`src/rtl/led_matrix_scanner_pkg.sv`:
```
//------------------------------------------------------------------------------
// Module      : screen_pkg
// Description : Shared definitions for the multiplexed LED-matrix scanner:
//               scan FSM state type, anti-ghosting blank length and the
//               helper that derives the bus idle level from the polarity.
// Revision    : 1.0 - initial release
//------------------------------------------------------------------------------
`default_nettype none

package screen_pkg;

  // Cycles at the end of each row that are forced dark when the
  // SCREEN_BLANK_EN guard is compiled in.
  localparam int BLANK_CYCLES = 2;

  typedef enum logic [0:0] {
    IDLE = 1'b0,
    SCAN = 1'b1
  } scan_state_t;

  // Idle (unlit) level of a single row/column line for the given polarity.
  function automatic logic inactive_level(input int active_low);
    return (active_low != 0);
  endfunction

endpackage

`default_nettype wire

```
`src/rtl/led_matrix_scanner_if.sv`:
```
//------------------------------------------------------------------------------
// Module      : led_matrix_scanner_if
// Description : Frame hand-off channel between the frame producer (master)
//               and the matrix scanner (slave). A frame moves on any clock
//               edge where frame_valid and frame_ready are both high.
// Revision    : 1.0 - initial release
//------------------------------------------------------------------------------
`default_nettype none

interface led_matrix_scanner_if #(
  parameter int ROWS = 8,
  parameter int COLS = 16
);

  logic [ROWS*COLS-1:0] frame_data;
  logic                 frame_valid;
  logic                 frame_ready;

  modport master (
    output frame_data,
    output frame_valid,
    input  frame_ready
  );

  modport slave (
    input  frame_data,
    input  frame_valid,
    output frame_ready
  );

endinterface

`default_nettype wire

```
`src/rtl/led_matrix_scanner_timer.sv`:
```
//------------------------------------------------------------------------------
// Module      : scan_timer
// Description : Row/dwell counters for the matrix scanner. Counts dwell
//               cycles within a row and steps through the rows while run is
//               high; run low clears both counters back to row 0, cycle 0.
//               Produces the frame-boundary strobe (last cycle of last row
//               while still running) and the frame-start strobe.
// Revision    : 1.0 - initial release
//------------------------------------------------------------------------------
`default_nettype none

module scan_timer #(
  parameter int ROWS    = 8,
  parameter int DWELL   = 1024,
  parameter int ROW_W   = 3,
  parameter int DWELL_W = 10
) (
  input  wire logic               clk,
  input  wire logic               rst,
  input  wire logic               scanning,
  input  wire logic               run,
  output logic [DWELL_W-1:0]      dwell_cnt,
  output logic [ROW_W-1:0]        row_idx,
  output logic                    boundary,
  output logic                    frame_start
);

  localparam logic [DWELL_W-1:0] c_DWELL_LAST = DWELL_W'(DWELL - 1);
  localparam logic [ROW_W-1:0]   c_ROW_LAST   = ROW_W'(ROWS - 1);

  logic [DWELL_W-1:0] r_dwell;
  logic [ROW_W-1:0]   r_row;
  logic               w_row_end;
  logic               w_row_last;

  assign w_row_end  = (r_dwell == c_DWELL_LAST);
  assign w_row_last = (r_row == c_ROW_LAST);

  // Dwell counter wraps each row; row index wraps each frame; cleared when not running.
  always_ff @(posedge clk or posedge rst) begin
    if (rst) begin
      r_dwell <= '0;
      r_row   <= '0;
    end else if (!run) begin
      r_dwell <= '0;
      r_row   <= '0;
    end else if (w_row_end) begin
      r_dwell <= '0;
      r_row   <= w_row_last ? '0 : r_row + 1'b1;
    end else begin
      r_dwell <= r_dwell + 1'b1;
    end
  end

  assign dwell_cnt   = r_dwell;
  assign row_idx     = r_row;
  assign boundary    = run && w_row_end && w_row_last;
  // Qualified by the state, not by enable, so the first cycle of a frame
  // is flagged even if enable is dropping on that same cycle.
  assign frame_start = scanning && (r_row == '0) && (r_dwell == '0);

endmodule

`default_nettype wire

```
`src/rtl/led_matrix_scanner.sv`:
```
//------------------------------------------------------------------------------
// Module      : led_matrix_scanner
// Description : Multiplexed LED-matrix driver. Scans a ROWS x COLS frame one
//               row at a time with a per-row dwell of DWELL cycles, global
//               PWM brightness and a double-buffered frame input. New frames
//               are swapped in only at frame boundaries (or on scan start).
//               Optional macro SCREEN_BLANK_EN: forces the outputs dark for
//               the last BLANK_CYCLES cycles of every row (anti-ghosting).
// Revision    : 1.0 - initial release
//------------------------------------------------------------------------------
`default_nettype none

module led_matrix_scanner
  import screen_pkg::*;
#(
  parameter int ROWS       = 8,
  parameter int COLS       = 16,
  parameter int DWELL      = 1024,
  parameter int BRIGHT_W   = 4,
  parameter int ACTIVE_LOW = 1
) (
  input  wire logic                clk,
  input  wire logic                rst,
  input  wire logic                enable,
  input  wire logic [BRIGHT_W-1:0] brightness,
  led_matrix_scanner_if.slave      frame_if,
  output logic [ROWS-1:0]          rows,
  output logic [COLS-1:0]          columns,
  output logic                     frame_start
);

  localparam int ROW_W   = (ROWS > 1) ? $clog2(ROWS) : 1;
  localparam int DWELL_W = $clog2(DWELL);

  localparam logic [DWELL_W-1:0] c_SLOT_LEN = DWELL_W'(DWELL >> BRIGHT_W);
  localparam logic [ROWS-1:0]    c_ROWS_OFF = {ROWS{inactive_level(ACTIVE_LOW)}};
  localparam logic [COLS-1:0]    c_COLS_OFF = {COLS{inactive_level(ACTIVE_LOW)}};

  // ---------------------------------------------------------------------------
  // Scan state machine
  // ---------------------------------------------------------------------------
  scan_state_t r_state;
  scan_state_t w_state_next;
  logic        w_enter;
  logic        w_scanning;
  logic        w_run;

  // State register.
  always_ff @(posedge clk or posedge rst) begin
    if (rst) begin
      r_state <= IDLE;
    end else begin
      r_state <= w_state_next;
    end
  end

  // Next state: enable starts scanning, any cycle without enable stops it.
  always_comb begin
    w_state_next = r_state;
    w_enter      = 1'b0;
    case (r_state)
      IDLE: begin
        if (enable) begin
          w_state_next = SCAN;
          w_enter      = 1'b1;
        end
      end
      SCAN: begin
        if (!enable) begin
          w_state_next = IDLE;
        end
      end
      default: begin
        w_state_next = IDLE;
      end
    endcase
  end

  assign w_scanning = (r_state == SCAN);
  // Counters advance only while scanning continues; this also clears them on
  // the edge that leaves SCAN so IDLE always sees row 0, cycle 0.
  assign w_run      = w_scanning && enable;

  // ---------------------------------------------------------------------------
  // Row / dwell timing
  // ---------------------------------------------------------------------------
  logic [DWELL_W-1:0] w_dwell;
  logic [ROW_W-1:0]   w_row;
  logic               w_boundary;

  scan_timer #(
    .ROWS    (ROWS),
    .DWELL   (DWELL),
    .ROW_W   (ROW_W),
    .DWELL_W (DWELL_W)
  ) u_timer (
    .clk         (clk),
    .rst         (rst),
    .scanning    (w_scanning),
    .run         (w_run),
    .dwell_cnt   (w_dwell),
    .row_idx     (w_row),
    .boundary    (w_boundary),
    .frame_start (frame_start)
  );

  // ---------------------------------------------------------------------------
  // Double buffer and handshake
  // ---------------------------------------------------------------------------
  logic [ROWS*COLS-1:0] r_pending;
  logic [ROWS*COLS-1:0] r_active;
  logic                 r_pending_full;
  logic                 r_ready;
  logic                 w_accept;
  logic                 w_swap;
  logic                 w_pending_full_next;

  assign w_accept = frame_if.frame_valid && r_ready;
  // A swap needs a full pending buffer, which holds ready low, so an accept
  // and a swap can never land on the same edge.
  assign w_swap   = r_pending_full && (w_enter || w_boundary);

  assign w_pending_full_next = w_accept ? 1'b1 :
                               w_swap   ? 1'b0 : r_pending_full;

  // Pending capture on accept, promotion to active at frame start/boundary.
  always_ff @(posedge clk or posedge rst) begin
    if (rst) begin
      r_pending      <= '0;
      r_active       <= '0;
      r_pending_full <= 1'b0;
      r_ready        <= 1'b1;
    end else begin
      if (w_accept) begin
        r_pending <= frame_if.frame_data;
      end
      if (w_swap) begin
        r_active <= r_pending;
      end
      r_pending_full <= w_pending_full_next;
      r_ready        <= !w_pending_full_next;
    end
  end

  assign frame_if.frame_ready = r_ready;

  // ---------------------------------------------------------------------------
  // PWM brightness
  // ---------------------------------------------------------------------------
  logic [BRIGHT_W-1:0] r_bright;
  logic [BRIGHT_W-1:0] w_bright_eff;
  logic [DWELL_W-1:0]  w_thresh;
  logic                w_pwm_on;
  logic                w_guard;
  logic                w_lit;

  // Brightness is sampled once per row so a change never tears a row.
  always_ff @(posedge clk or posedge rst) begin
    if (rst) begin
      r_bright <= '0;
    end else if (w_run && (w_dwell == '0)) begin
      r_bright <= brightness;
    end
  end

  // On the sampling cycle itself the fresh value applies.
  assign w_bright_eff = (w_dwell == '0) ? brightness : r_bright;

  // slot < level  <=>  dwell < level * slot_len, since slot = floor(dwell/slot_len).
  assign w_thresh = DWELL_W'(w_bright_eff) * c_SLOT_LEN;
  assign w_pwm_on = (&w_bright_eff) || (w_dwell < w_thresh);

`ifdef SCREEN_BLANK_EN
  localparam logic [DWELL_W-1:0] c_GUARD_START = DWELL_W'(DWELL - BLANK_CYCLES);
  assign w_guard = (w_dwell >= c_GUARD_START);
`else
  assign w_guard = 1'b0;
`endif

  assign w_lit = w_run && w_pwm_on && !w_guard;

  // ---------------------------------------------------------------------------
  // Row/column drive
  // ---------------------------------------------------------------------------
  logic [COLS-1:0] w_slice [ROWS];
  logic [ROWS-1:0] w_onehot;
  logic [ROWS-1:0] r_rows;
  logic [COLS-1:0] r_cols;

  // Row 0 occupies the most significant slice of the frame word.
  for (genvar r = 0; r < ROWS; r++) begin : g_slice
    assign w_slice[r] = r_active[(ROWS-r)*COLS-1 -: COLS];
  end

  assign w_onehot = ROWS'(1) << w_row;

  // Registered pin drive; XOR with the idle level applies the polarity.
  always_ff @(posedge clk or posedge rst) begin
    if (rst) begin
      r_rows <= c_ROWS_OFF;
      r_cols <= c_COLS_OFF;
    end else if (w_lit) begin
      r_rows <= w_onehot ^ c_ROWS_OFF;
      r_cols <= w_slice[w_row] ^ c_COLS_OFF;
    end else begin
      r_rows <= c_ROWS_OFF;
      r_cols <= c_COLS_OFF;
    end
  end

  assign rows    = r_rows;
  assign columns = r_cols;

endmodule

`default_nettype wire

```
`src/flat_wrapper.sv`:
```
// flat-port wrapper written by rule: the top's interface ports become plain ports
module led_matrix_scanner_flat import screen_pkg::*;
#(
  parameter int ROWS       = 8,
  parameter int COLS       = 16,
  parameter int DWELL      = 1024,
  parameter int BRIGHT_W   = 4,
  parameter int ACTIVE_LOW = 1
)
  (clk, rst, enable, brightness, rows, columns, frame_start, frame_if_frame_data, frame_if_frame_valid, frame_if_frame_ready);
  led_matrix_scanner_if #(.ROWS(ROWS), .COLS(COLS)) frame_if_i ();
  input  wire logic clk;
  input  wire logic rst;
  input  wire logic enable;
  input  wire logic [BRIGHT_W-1:0] brightness;
  output logic [ROWS-1:0] rows;
  output logic [COLS-1:0] columns;
  output logic frame_start;
  input wire logic [$bits(frame_if_i.frame_data)-1:0] frame_if_frame_data;
  input wire logic [$bits(frame_if_i.frame_valid)-1:0] frame_if_frame_valid;
  output wire logic [$bits(frame_if_i.frame_ready)-1:0] frame_if_frame_ready;
  assign frame_if_i.frame_data = frame_if_frame_data;
  assign frame_if_i.frame_valid = frame_if_frame_valid;
  assign frame_if_frame_ready = frame_if_i.frame_ready;
  led_matrix_scanner #(.ROWS(ROWS), .COLS(COLS), .DWELL(DWELL), .BRIGHT_W(BRIGHT_W), .ACTIVE_LOW(ACTIVE_LOW)) u_core (.clk(clk), .rst(rst), .enable(enable), .brightness(brightness), .frame_if(frame_if_i), .rows(rows), .columns(columns), .frame_start(frame_start));
endmodule
```
`config.mk`:
```
export PLATFORM = asap7
export DESIGN_NAME = led_matrix_scanner_flat
export DESIGN_NICKNAME = d
export VERILOG_FILES = /design/src/rtl/led_matrix_scanner_pkg.sv /design/src/rtl/led_matrix_scanner_if.sv /design/src/rtl/led_matrix_scanner_timer.sv /design/src/rtl/led_matrix_scanner.sv /design/src/flat_wrapper.sv
export SDC_FILE = /design/constraint.sdc
export NUM_CORES = 1
export LEC_CHECK = 0
export ABC_AREA = 1
export CAP_MARGIN = 20
export CORE_ASPECT_RATIO = 1.25
export CORE_MARGIN = 1.2
export CORE_UTILIZATION = 39
export CORNER = TC
export DETAILED_ROUTE_END_ITERATION = 10
export DONT_BUFFER_PORTS = 1
export PLACE_DENSITY = 0.6
export SKIP_LAST_GASP = 1
export SYNTH_ARGS = -nofsm -noshare
export SYNTH_HDL_FRONTEND = slang
export SYNTH_SLANG_ARGS = --single-unit
```
`constraint.sdc`:
```
# times in ps, capacitances in fF
create_clock -name clk -period 1460 [get_ports clk]
set_clock_uncertainty 5 [all_clocks]
set_input_delay 73 -clock clk [delete_from_list [all_inputs] [get_ports clk]]
set_output_delay 73 -clock clk [all_outputs]
set_load 0.5 [all_outputs]
```
# Word-level counts from Yosys, hierarchy flattened
# Index checks and enable logic that the tools add are counted.
# totals
wordCells	51
inputBits	136
reg_bits	300
# classes
eq_ne	3
n_lt_le_gt_ge	2
shifts	1
n_reduce_logical	15
n_mux	15
n_bitwise	3
n_addsub	2
# op_table
op	count
16-bit binary-select mux with 3-bit select	1
16-bit two-way mux	3
10-bit two-way mux	2
16-bit NOT	1
10-bit by 1-bit adder with 10-bit output, second input constant	1
10-bit equality test, second input constant	1
10-bit logical NOT	1
10-bit less-than comparator	1
1-bit logical AND	9
3-bit two-way mux	3
8-bit two-way mux	1
8-bit NOT	1
1-bit by 3-bit << shifter with 8-bit output, first input constant	1
4-bit greater-or-equal comparator, second input constant	1
1-bit two-way mux	4
4-bit two-way mux	1
3-bit NOT with 4-bit output	1
4-bit AND reduction	1
3-bit by 1-bit adder with 3-bit output, second input constant	1
3-bit equality test, second input constant	1
3-bit logical NOT	1
1-bit logical OR	2
2-bit by 1-bit != test with 1-bit output, second input constant	1
1-bit logical NOT	1

# Longest topological paths before layout
# Gate-level depths: netlist (run 1).
# logic_depth
depth_word	8
mapped_depth	13
depth_no_buf	11

# Modules after synthesis
# Synthesis (run 1) repeated with hierarchy kept, for this count alone.
# hier_totals
hier_cells	1340
hier_area_um2	204.762
# by_module_without_submodules
mod	cells_per_inst	n_inst	seq_area_each_um2	area_each_um2
led_matrix_scanner	1253	1	108.796	192.995
scan_timer	87	1	4.928	11.766

# Worst setup path after synthesis (run 1)
# No wires, ideal clock.
# synth_timing
path_type	register to register
start	reg u_core.u_timer.r_dwell[5] (netlist: u_core.u_timer.dwell_cnt[5])
end	reg u_core.r_cols[10] (netlist: u_core.columns[10])
t_arrival_ps	319.3
period_less_slack_ps	345.8
setup_slack_ps	1114.2
stages_incl_launch_ff	13
setup_time_ps	21.5
cell_sequence	DFFASRHQNx1 NAND2x1 NOR2x1 NAND2x2 NOR2x2 NAND2x1 AOI21x1 NOR2x1 NAND2x1 OAI21x1 AOI21x1 BUFx6f NAND2x2
# synth_between
elab_chain_len	6
elab_cells_between_ends	7
classes_between	order compare: 1; mux: 2; reduce/logical: 4
# synth_lines
element	line	source
from (decl)	led_matrix_scanner_timer.sv:31	logic [DWELL_W-1:0] r_dwell;
from (signal assigned)	led_matrix_scanner_timer.sv:51	r_dwell <= r_dwell + 1'b1;
10-bit logical NOT	led_matrix_scanner.sv:167	assign w_bright_eff = (w_dwell == '0) ? brightness : r_bright;
4-bit two-way mux	led_matrix_scanner.sv:167	
10-bit less-than comparator / 4-bit AND reduction (equally long branches)	led_matrix_scanner.sv:171	assign w_pwm_on = (&w_bright_eff) || (w_dwell < w_thresh);
1-bit logical OR (*)	led_matrix_scanner.sv:171	
1-bit logical AND (*)	led_matrix_scanner.sv:180	assign w_lit = w_run && w_pwm_on && !w_guard;
16-bit two-way mux (*)	led_matrix_scanner.sv:202	end else if (w_lit) begin
to (signal assigned)	led_matrix_scanner.sv:201	r_cols <= c_COLS_OFF;
to (signal assigned)	led_matrix_scanner.sv:204	r_cols <= w_slice[w_row] ^ c_COLS_OFF;
to (signal assigned)	led_matrix_scanner.sv:207	r_cols <= c_COLS_OFF;
to (decl)	led_matrix_scanner.sv:188	logic [COLS-1:0] r_cols;
# Mark *: on every way between the ends. The rest lies on a longest branch, timed or not.
# A chain may end at the register's enable or synchronous reset.

# Final worst setup path (run 1)
# layout_timing
start	reg u_core.u_timer.r_row[2] (netlist: u_core.u_timer.row_idx[2])
end	reg u_core.r_active[5]
# layout_between
elab_chain_len	4
# layout_lines
element	line	source
from (decl)	led_matrix_scanner_timer.sv:32	logic [ROW_W-1:0] r_row;
from (signal assigned)	led_matrix_scanner_timer.sv:49	r_row <= w_row_last ? '0 : r_row + 1'b1;
3-bit equality test	led_matrix_scanner_timer.sv:37	assign w_row_last = (r_row == c_ROW_LAST);
1-bit logical AND	led_matrix_scanner_timer.sv:57	assign boundary = run && w_row_end && w_row_last;
1-bit logical OR	led_matrix_scanner.sv:121	assign w_swap = r_pending_full && (w_enter || w_boundary);
1-bit logical AND	led_matrix_scanner.sv:121	
to (signal assigned)	led_matrix_scanner.sv:138	r_active <= r_pending;
to (decl)	led_matrix_scanner.sv:111	logic [ROWS*COLS-1:0] r_active;
# No other way between the ends.

==> results_dict.tcl, run 1 <==
set metrics [dict create \
    status "finished with violations" \
    violations "hold timing" \
    post-cts-setup-buffer-count 0 \
    reg2reg_from "u_core.u_timer.row_idx[2]" \
    synth_cell_type_count 27 \
    worstSetupEndpointType "flop" \
    cts_root_buffer "BUFx8" \
    cpPeakStageDelay_ps 122 \
    cp_max_fo 62 \
    drive_gt1_share_pct 12.0 \
    worstMarginPinSlew_ps 318 \
    row_count 100 \
    worstHoldStart "frame_if_frame_valid" \
    start_kind "flop" \
    routed_wirelength_um 5060 \
    yosysTopAreaCellShare_pct 48.9 \
    cts_max_path_buffers 3 \
    vias 14870 \
    io_pins 162 \
    multiInputGateArea_um2 94.3 \
    rsz0062_at_grt "no" \
    htree_levels 1 \
    tritoncts "done" \
    fin_crit_sh_pct 39.1 \
    syn-instance-count 1587 \
    seq_area_frac_synth_pct 48.9 \
    hp-class "input port to flop" \
    setup_violations 0 \
    final_max_slew_viol_count 0 \
    critPathTopFamily "buffers and inverters" \
    reg2reg_slack_ps 889 \
    setup_ws_ps 889 \
    postRouteAntennaNets 0 \
    gp_congestion 0.538 \
    synth.avg_cell_area_um2 0.146 \
    path_cells "INVx1 > AND2x2 > INVx1 > NOR3x1 > OAI21x1 > BUFx6f > NOR3x1 > NOR2x1" \
    via_per_inst 6.94 \
    start_util_pct 39.6 \
    path_class "flop to flop" \
    powerDensity_mw_per_mm2 3380 \
    fillers 2920 \
    synth_top_area_cell "DFFASRHQNx1" \
    dpl.hpwl_um 3410 \
    async_flop_share_pct 100 \
    clkSinkCount 300 \
    required_ps 1517 \
    ctsResizeCount 0 \
    antenna-diode-count 0 \
    final-hold-violation-count 2 \
    synth_common_cells "INVx1, DFFASRHQNx1, AO21x1" \
    cts_inserted_buffers 17 \
    max_slew_margin_pct 0.565 \
    hold_slack_ps -0.751 \
    grt_pass1_wl_um 7740 \
    ys_warn_count 1 \
    path_clk_slew_ps 23 \
    fin_nets 2070 \
    hold_buffers 140 \
    cp_num_buf_inv 3 \
    ys.flop_type "DFFASRHQNx1" \
    register_area_um2 114 \
    hold_end "u_core.r_pending[118]" \
    holdPathStages 2 \
    syn2layout_area_growth_pct 11.5 \
    fmax_mhz 1750 \
    grt-ovfl-total 0 \
    p_leak_nw 148 \
    grt_pass1_vias 13219 \
    finalWorstPathRequiredPeriod_ps 571 \
    arrival_ps 628 \
    yosys_register_bits 300 \
    wl_per_cell_um 2.36 \
    yosysMostFrequentCell "INVx1" \
    drt_iter0_drc 440 \
    place_ws_ps 949 \
    maxCapViolCount 0 \
    die_area_um2 720 \
    grtUsageTotal_pct 8.28 \
    fp.coreArea_um2 588 \
    grt_start_max_net_pins 130 \
    p_total_mw 0.876 \
    drc 0 \
    worstReg2RegEnd "u_core.r_active[5]" \
    clkLatencyLatePin_ps 88 \
    port_buffers 0 \
    stdcell_count 2144 \
    firstDrtPassIters 4 \
    synth_area_um2 232 \
    reg2reg_depth 8 \
    die_x_um 24.2 \
    cp_slowest_cell "DFFASRHQNx1" \
    fin_tns_setup_ps 0 \
    dp.cells 1975 \
    synth_area_leaders "DFFASRHQNx1, NOR3x1, AOI21x1" \
    peakVddDrop_mv 1.32 \
    die_h_um 29.7 \
]
-- registers in the layout, summed over array words and instances (netlist names) --
signal	flops
u_core.columns	16
u_core.frame_if.frame_ready	1
u_core.r_active	128
u_core.r_bright	4
u_core.r_pending	128
u_core.r_pending_full	1
u_core.r_state	1
u_core.rows	8
u_core.u_timer.dwell_cnt	10
u_core.u_timer.row_idx	3
-- stage by stage --
stage / area, µm² / utilization (%)
after CTS: 259 / 44.1
after global placement: 242 / 41.2
after floorplan: 245 / -
after global routing: 259 / 44.1
final: 259 / 44.1
after detailed placement: 242 / 41.2
-- worst max path at each step --
stage / from / endpoint / slack, ps / cells after the start
detailed placement: u_core.u_timer.row_idx[0] / u_core.r_active[76] / 949 / 8
floorplan: rst / u_core.columns[0] / 203 / 1
finish: u_core.u_timer.row_idx[2] / u_core.r_active[5] / 889 / 8
global route: u_core.u_timer.row_idx[2] / u_core.r_active[3] / 887 / 8
CTS: u_core.u_timer.row_idx[0] / u_core.r_active[5] / 946 / 8
global placement: u_core.u_timer.row_idx[0] / u_core.r_active[5] / 952 / 8
-- logic make-up after synthesis --
logic type | after synthesis | synth area share, %
buf+inv | 427 | 10.5
flops | 300 | 48.9
simple gates | 485 | 23.3
other cells | 1 | 0.0188
compound gates | 374 | 17.3
-- final cells by class --
class | count | area share, %
Clock buffer | 23 | 2.31
Clock inverter | 6 | 0.400
Inverter | 305 | 5.21
Multi-Input combinational cell | 859 | 36.4
Sequential cell | 300 | 43.9
Tap cell | 200 | 2.25
Tie cell | 300 | 5.06
Timing Repair Buffer | 151 | 4.49
-- layout by cell type, fill, tap and decap left out, drive strengths merged --
cell and n:
TIEHI 300, AND2 8, OA21 16, BUF 174, OAI21 6, NOR3 131, AOI211 1, AO21 151
AO221 16, OAI22 1, NAND2 42, DFFASRHQN 300, NAND3 4, OR3 1, NOR2 149, CKINVDC 2
AND4 2, AOI21 135, AND3 148, AO22 48, INV 309
-- layer usage --
layer	wire [µm]	vias to the layer above	global-route usage (%)
M6	0	0	0
M3	2410	665	15.8
M5	148	0	1.75
M2	2160	8617	21.8
M4	345	112	1.37
M7	0	-	0
M1	-	5476	-
-- power by group --
group	switching, mW	internal (mW)
registers	0.0255	0.356
logic	0.207	0.112
clock network	0.0867	0.0882
total	0.319	0.556
No activity file was read; power rests on OpenSTA's default activity.
==> inputs of run 2 (changes only) <==
==> constraint.sdc (replaced) <==
# times in ps, capacitances in fF
create_clock -name clk -period 560 [get_ports clk]
set_clock_uncertainty 5 [all_clocks]
set_input_delay 28 -clock clk [delete_from_list [all_inputs] [get_ports clk]]
set_output_delay 28 -clock clk [all_outputs]
set_load 0.5 [all_outputs]
==> run 2 against run 1 <==
Compared with the run above:
- the run ends with slew limit unresolved
- clock power rose to 2.8 times the previous value
- routed wire length grew 8.5%
- critical path depth grew 2
- global-route usage increased by 0.60 points
- via count is 12% higher
- highest routed layer is now M6
- combinational power increased to 3.1 times the previous value
- cell count grew 19%
==> results_dict.tcl, run 2 (synthesis results as in run 1) <==
set metrics [dict create \
    final_max_slew_viol_count 48 \
    required_ps 632 \
    multiInputGateArea_um2 94.3 \
    clkSinkCount 300 \
    setup_violations 0 \
    combPwrFrac_pct 39.8 \
    power_switching_mw 0.872 \
    start_util_pct 39.6 \
    die_area_um2 720 \
    hp-class "input port to flop" \
    die_x_um 24.2 \
    fin_crit_sh_pct 76.5 \
    die_h_um 29.7 \
    final-hold-violation-count 0 \
    setup_ws_ps 132 \
    fmax_mhz 2330 \
    worstSetupEndpointType "flop" \
    powerDensity_mw_per_mm2 8510 \
    drive_gt1_share_pct 27.2 \
    worstMarginPinSlew_ps 370 \
    wl_per_cell_um 2.16 \
    grt_pass1_vias 15034 \
    maxCapViolCount 0 \
    gp_congestion 0.552 \
    register_area_um2 114 \
    cp_max_fo 63 \
    p_total_mw 2.47 \
    syn2layout_area_growth_pct 24.8 \
    grt_pass1_wl_um 8350 \
    firstDrtPassIters 4 \
    arrival_ps 501 \
    violations "slew limit" \
    post-cts-setup-buffer-count 0 \
    start_kind "flop" \
    cts_max_path_buffers 3 \
    dpl.hpwl_um 3460 \
    grt-ovfl-total 0 \
    antenna-diode-count 0 \
    max_slew_margin_pct -15.7 \
    fp.coreArea_um2 588 \
    drc 0 \
    drt_iter0_drc 319 \
    htree_levels 1 \
    finalWorstPathRequiredPeriod_ps 428 \
    via_per_inst 6.53 \
    fin_tns_setup_ps 0 \
    p_clk_share_pct 19.8 \
    rsz0062_at_grt "no" \
    cts_root_buffer "BUFx8" \
    fin_nets 2472 \
    io_pins 162 \
    swShare_pct 35.3 \
    tritoncts "done" \
    p_leak_nw 185 \
    mostFrequentLayoutCell "BUFx2" \
    internal_power_mw 1.60 \
    vias 16640 \
    fillers 3010 \
    hold_slack_ps 0.448 \
    layout_common_cells "BUFx2, INVx1, DFFASRHQNx1, TIEHIx1, AO21x1" \
    seqPwrFrac_pct 40.4 \
    path_class "flop to flop" \
    routed_wirelength_um 5500 \
    cts_inserted_buffers 18 \
    clkLatencyLatePin_ps 90 \
    port_buffers 0 \
    peakVddDrop_mv 3.75 \
    row_count 100 \
    grt_start_max_net_pins 130 \
    postLayoutCoreUtil_pct 49.4 \
    postRouteAntennaNets 0 \
    hold_buffers 405 \
    grtUsageTotal_pct 8.88 \
    place_ws_ps 155 \
    path_clk_slew_ps 19 \
    status "finished with violations" \
]
-- run 2: power groups by stage --
stage	clock network [mW]	logic [mW]	registers, mW
3_3_place_gp	0	0.811	1.01
6_report	0.490	0.983	0.997
5_1_grt	0.513	1.04	1.01
4_1_cts	0.494	0.961	0.998
3_5_place_dp	0	0.817	1.01
2_1_floorplan	0	0.735	1.01
-- run 2: worst paths after layout --
kind | startpoint | endpoint | slack (ps) | cells after the start
max in group asynchronous | rst | u_core.columns[5] | 435 | 5
min in group asynchronous | rst | u_core.r_pending[47] | 5 | 5
max reg2reg | u_core.u_timer.dwell_cnt[2] | u_core.r_active[7] | 132 | 10
min reg2reg | u_core.r_pending[70] | u_core.r_active[70] | 61 | 3
max | u_core.u_timer.dwell_cnt[2] | u_core.r_active[7] | 132 | 10
min | frame_if_frame_valid | u_core.r_pending[99] | 0.4 | 4
-- run 2: per-stage QoR --
stage	area, µm²	std cells
6_report	290	2548
5_1_grt	290	2548
4_1_cts	280	2419
3_5_place_dp	243	1982
3_3_place_gp	243	1982
2_1_floorplan	245	1886
-- run 2: routing by layer --
layer | up-vias | GRT usage (%) | wire length, µm
M7 | - | 0 | 0
M6 | 0 | 0 | 1
M5 | 2 | 1.58 | 137
M4 | 119 | 1.58 | 382
M3 | 813 | 17.8 | 2710
M2 | 9424 | 22.5 | 2260
M1 | 6282 | - | -
-- run 2: critical path: stages, from the launching register on --
cell and delay, ps:
DFFASRHQNx1 80, NOR2x2 28, NAND3x2 30, NOR3x2 25, NAND3x2 27, NOR2x1 29, NAND2x1 21, AOI21x1 18
BUFx6f 34, AOI21x1 37, NOR2x1 18
-- run 2: area by class of cell --
class,count,area share [%]
Inverter,305,4.67
Clock inverter,3,0.166
Sequential cell,300,39.2
Tie cell,300,4.52
Tap cell,200,2.01
Clock buffer,29,2.43
Multi-Input combinational cell,859,32.5
Timing Repair Buffer,552,14.5
==> inputs of run 3 (changes only) <==
==> constraint.sdc (replaced) <==
# times in ps, capacitances in fF
create_clock -name clk -period 413 [get_ports clk]
set_clock_uncertainty 5 [all_clocks]
set_input_delay 20.65 -clock clk [delete_from_list [all_inputs] [get_ports clk]]
set_output_delay 20.65 -clock clk [all_outputs]
set_load 0.5 [all_outputs]
==> run 3 against run 2 <==
Compared with the run above:
- first-iteration DRC count is 14% higher
- sequential cell count is the same
- core utilization increased by 0.56 points
- the run ends with hold timing unresolved
- cell area increased by 1.1%
- fmax increased by 9.4%
- largest cell class unchanged
- register-to-register slack worse by 110 ps
- clock power grew 37%
- worst setup slack worse by 110 ps
- clock-buffer cell count did not move
- combinational power up 36%
- sequential power grew 35%
- via count up 0.72%
- critical endpoint is now u_core.r_active[36]
==> results_dict.tcl, run 3 (synthesis results as in run 1) <==
set metrics [dict create \
    drt_iter0_drc 364 \
    grt_pass1_vias 15029 \
    place_ws_ps 27.0 \
    fin_tns_setup_ps 0 \
    peakVddDrop_mv 5.41 \
    rsz0062_at_grt "no" \
    fin_crit_sh_pct 94.8 \
    wl_m3_um 2700 \
    die_x_um 24.2 \
    mostFrequentLayoutCell "BUFx2" \
    setup_violations 0 \
    dp.cells 2003 \
    syn2layout_area_growth_pct 26.3 \
    cts_root_buffer "BUFx8" \
    holdPathStages 4 \
    combPwrFrac_pct 39.9 \
    worstSetupEndpointType "flop" \
    fin_nets 2504 \
    cts_max_path_buffers 3 \
    clkSinkCount 300 \
    antenna-diode-count 0 \
    die_area_um2 720 \
    path_clk_slew_ps 16 \
    arrival_ps 452 \
    fmax_mhz 2550 \
    seqPwrFrac_pct 40.2 \
    dpl.hpwl_um 3530 \
    vias 16760 \
    grt-ovfl-total 0 \
    postPlaceCellArea_um2 246 \
    io_pins 162 \
    reg2reg_depth 9 \
    port_buffers 0 \
    final-hold-violation-count 3 \
    hp-class "input port to flop" \
    required_ps 473 \
    powerDensity_mw_per_mm2 11500 \
    violations "hold timing" \
    layout_common_cells "BUFx2, INVx1, DFFASRHQNx1, TIEHIx1, AO21x1" \
    p_leak_nw 191 \
    die_h_um 29.7 \
    drc 0 \
    wl_per_cell_um 2.11 \
    max_slew_margin_pct 8.65 \
    swShare_pct 35.1 \
    start_kind "flop" \
    wl_m4_um 418 \
    via_per_inst 6.50 \
    tritoncts "done" \
    grt_pass1_wl_um 8280 \
    setup_ws_ps 21.4 \
    row_count 100 \
    routed_wirelength_um 5450 \
    path_class "flop to flop" \
    grt_start_max_net_pins 130 \
    htree_levels 1 \
    final_max_slew_viol_count 0 \
    worstMarginPinSlew_ps 292 \
    grtUsageTotal_pct 8.77 \
    power_switching_mw 1.18 \
    clkLatencyLatePin_ps 90 \
    postRouteAntennaNets 0 \
    fp.coreArea_um2 588 \
    stdcell_count 2580 \
    start_util_pct 39.6 \
    hold_slack_ps -4.16 \
    p_clk_share_pct 19.9 \
    finalWorstPathRequiredPeriod_ps 392 \
    firstDrtPassIters 4 \
    drive_gt1_share_pct 28.2 \
    status "finished with violations" \
    fillers 2929 \
    wl_m2_um 2220 \
    cts_inserted_buffers 18 \
    maxCapViolCount 0 \
    internal_power_mw 2.18 \
    design_area_um2 293 \
    gp_congestion 0.558 \
    cp_max_fo 31 \
]
==> run 3: cell count changes in the layout (fill, tap and decap cells not counted), moves of 2 or more <==
| cell | previous run | this run |
|---|---|---|
| BUFx10 | 7 | 4 |
| BUFx16f | 18 | 16 |
| BUFx2 | 536 | 545 |
| BUFx24 | 1 | 3 |
| BUFx3 | 8 | 21 |
| BUFx6f | 7 | 16 |
| BUFx8 | 4 | 8 |
==> run 3: critical path: stages, from the launching register on <==
cell and delay [ps]:
DFFASRHQNx1 77, NOR2x2 25, NAND3x2 29, NOR3x2 25
NAND3x2 24, NOR3x1 23, OAI21x1 38, BUFx6f 47
NOR3x1 31, NOR2x1 17
==> run 3: layout make-up <==
class / instances / area (µm²) / area share [%]
Inverter: 305 / 13.5 / 4.62
Clock buffer: 29 / 7.19 / 2.45
Tap cell: 200 / 5.83 / 1.99
Sequential cell: 300 / 114 / 38.8
Clock inverter: 3 / 0.292 / 0.0994
Timing Repair Buffer: 584 / 45.4 / 15.5
Tie cell: 300 / 13.1 / 4.47
Multi-Input combinational cell: 859 / 94.3 / 32.2
==> run 3: metal layers <==
metal  share of wire [%]  global-route usage, %  vias to the layer above
M1                     -                      -                     6347
M2                    41                   22.2                     9469
M3                    50                   17.6                      850
M4                   7.7                   1.62                       94
M5                   2.0                   1.52                        0
M6                     0                      0                        0
M7                     0                      0                        -
==> run 3: power by group through the flow <==
stage,clock [mW],sequential (mW),combinational (mW)
5_1_grt,0.700,1.37,1.42
4_1_cts,0.676,1.35,1.31
3_5_place_dp,0,1.37,1.11
2_1_floorplan,0,1.36,0.996
6_report,0.670,1.35,1.34
3_3_place_gp,0,1.37,1.10
==> run 3: metrics by stage <==
step / utilization, % / total power, mW
after floorplan: - / 2.36
after global placement: 41.8 / 2.47
after detailed placement: 41.8 / 2.48
after CTS: 48.2 / 3.34
after global routing: 49.9 / 3.48
final: 49.9 / 3.36
==> run 3: path summary, 6_finish.rpt <==
path                                        startpoint                   end  slack, ps
max                        u_core.u_timer.dwell_cnt[3]   u_core.r_active[36]         21
min                               frame_if_frame_valid  u_core.r_pending[75]         -4
max reg2reg                u_core.u_timer.dwell_cnt[3]   u_core.r_active[36]         21
min reg2reg                        u_core.r_pending[1]    u_core.r_active[1]         63
max in group asynchronous                          rst  u_core.r_pending[86]        277
min in group asynchronous                          rst  u_core.r_active[114]          2
==> run 3: what timing repair did <==
action | CTS | global route
hold buffers | 409 | 134
setup buffers | 0 | 1
endpoints found under the setup margin | 0 | 5
hold endpoints to repair | 332 | 130
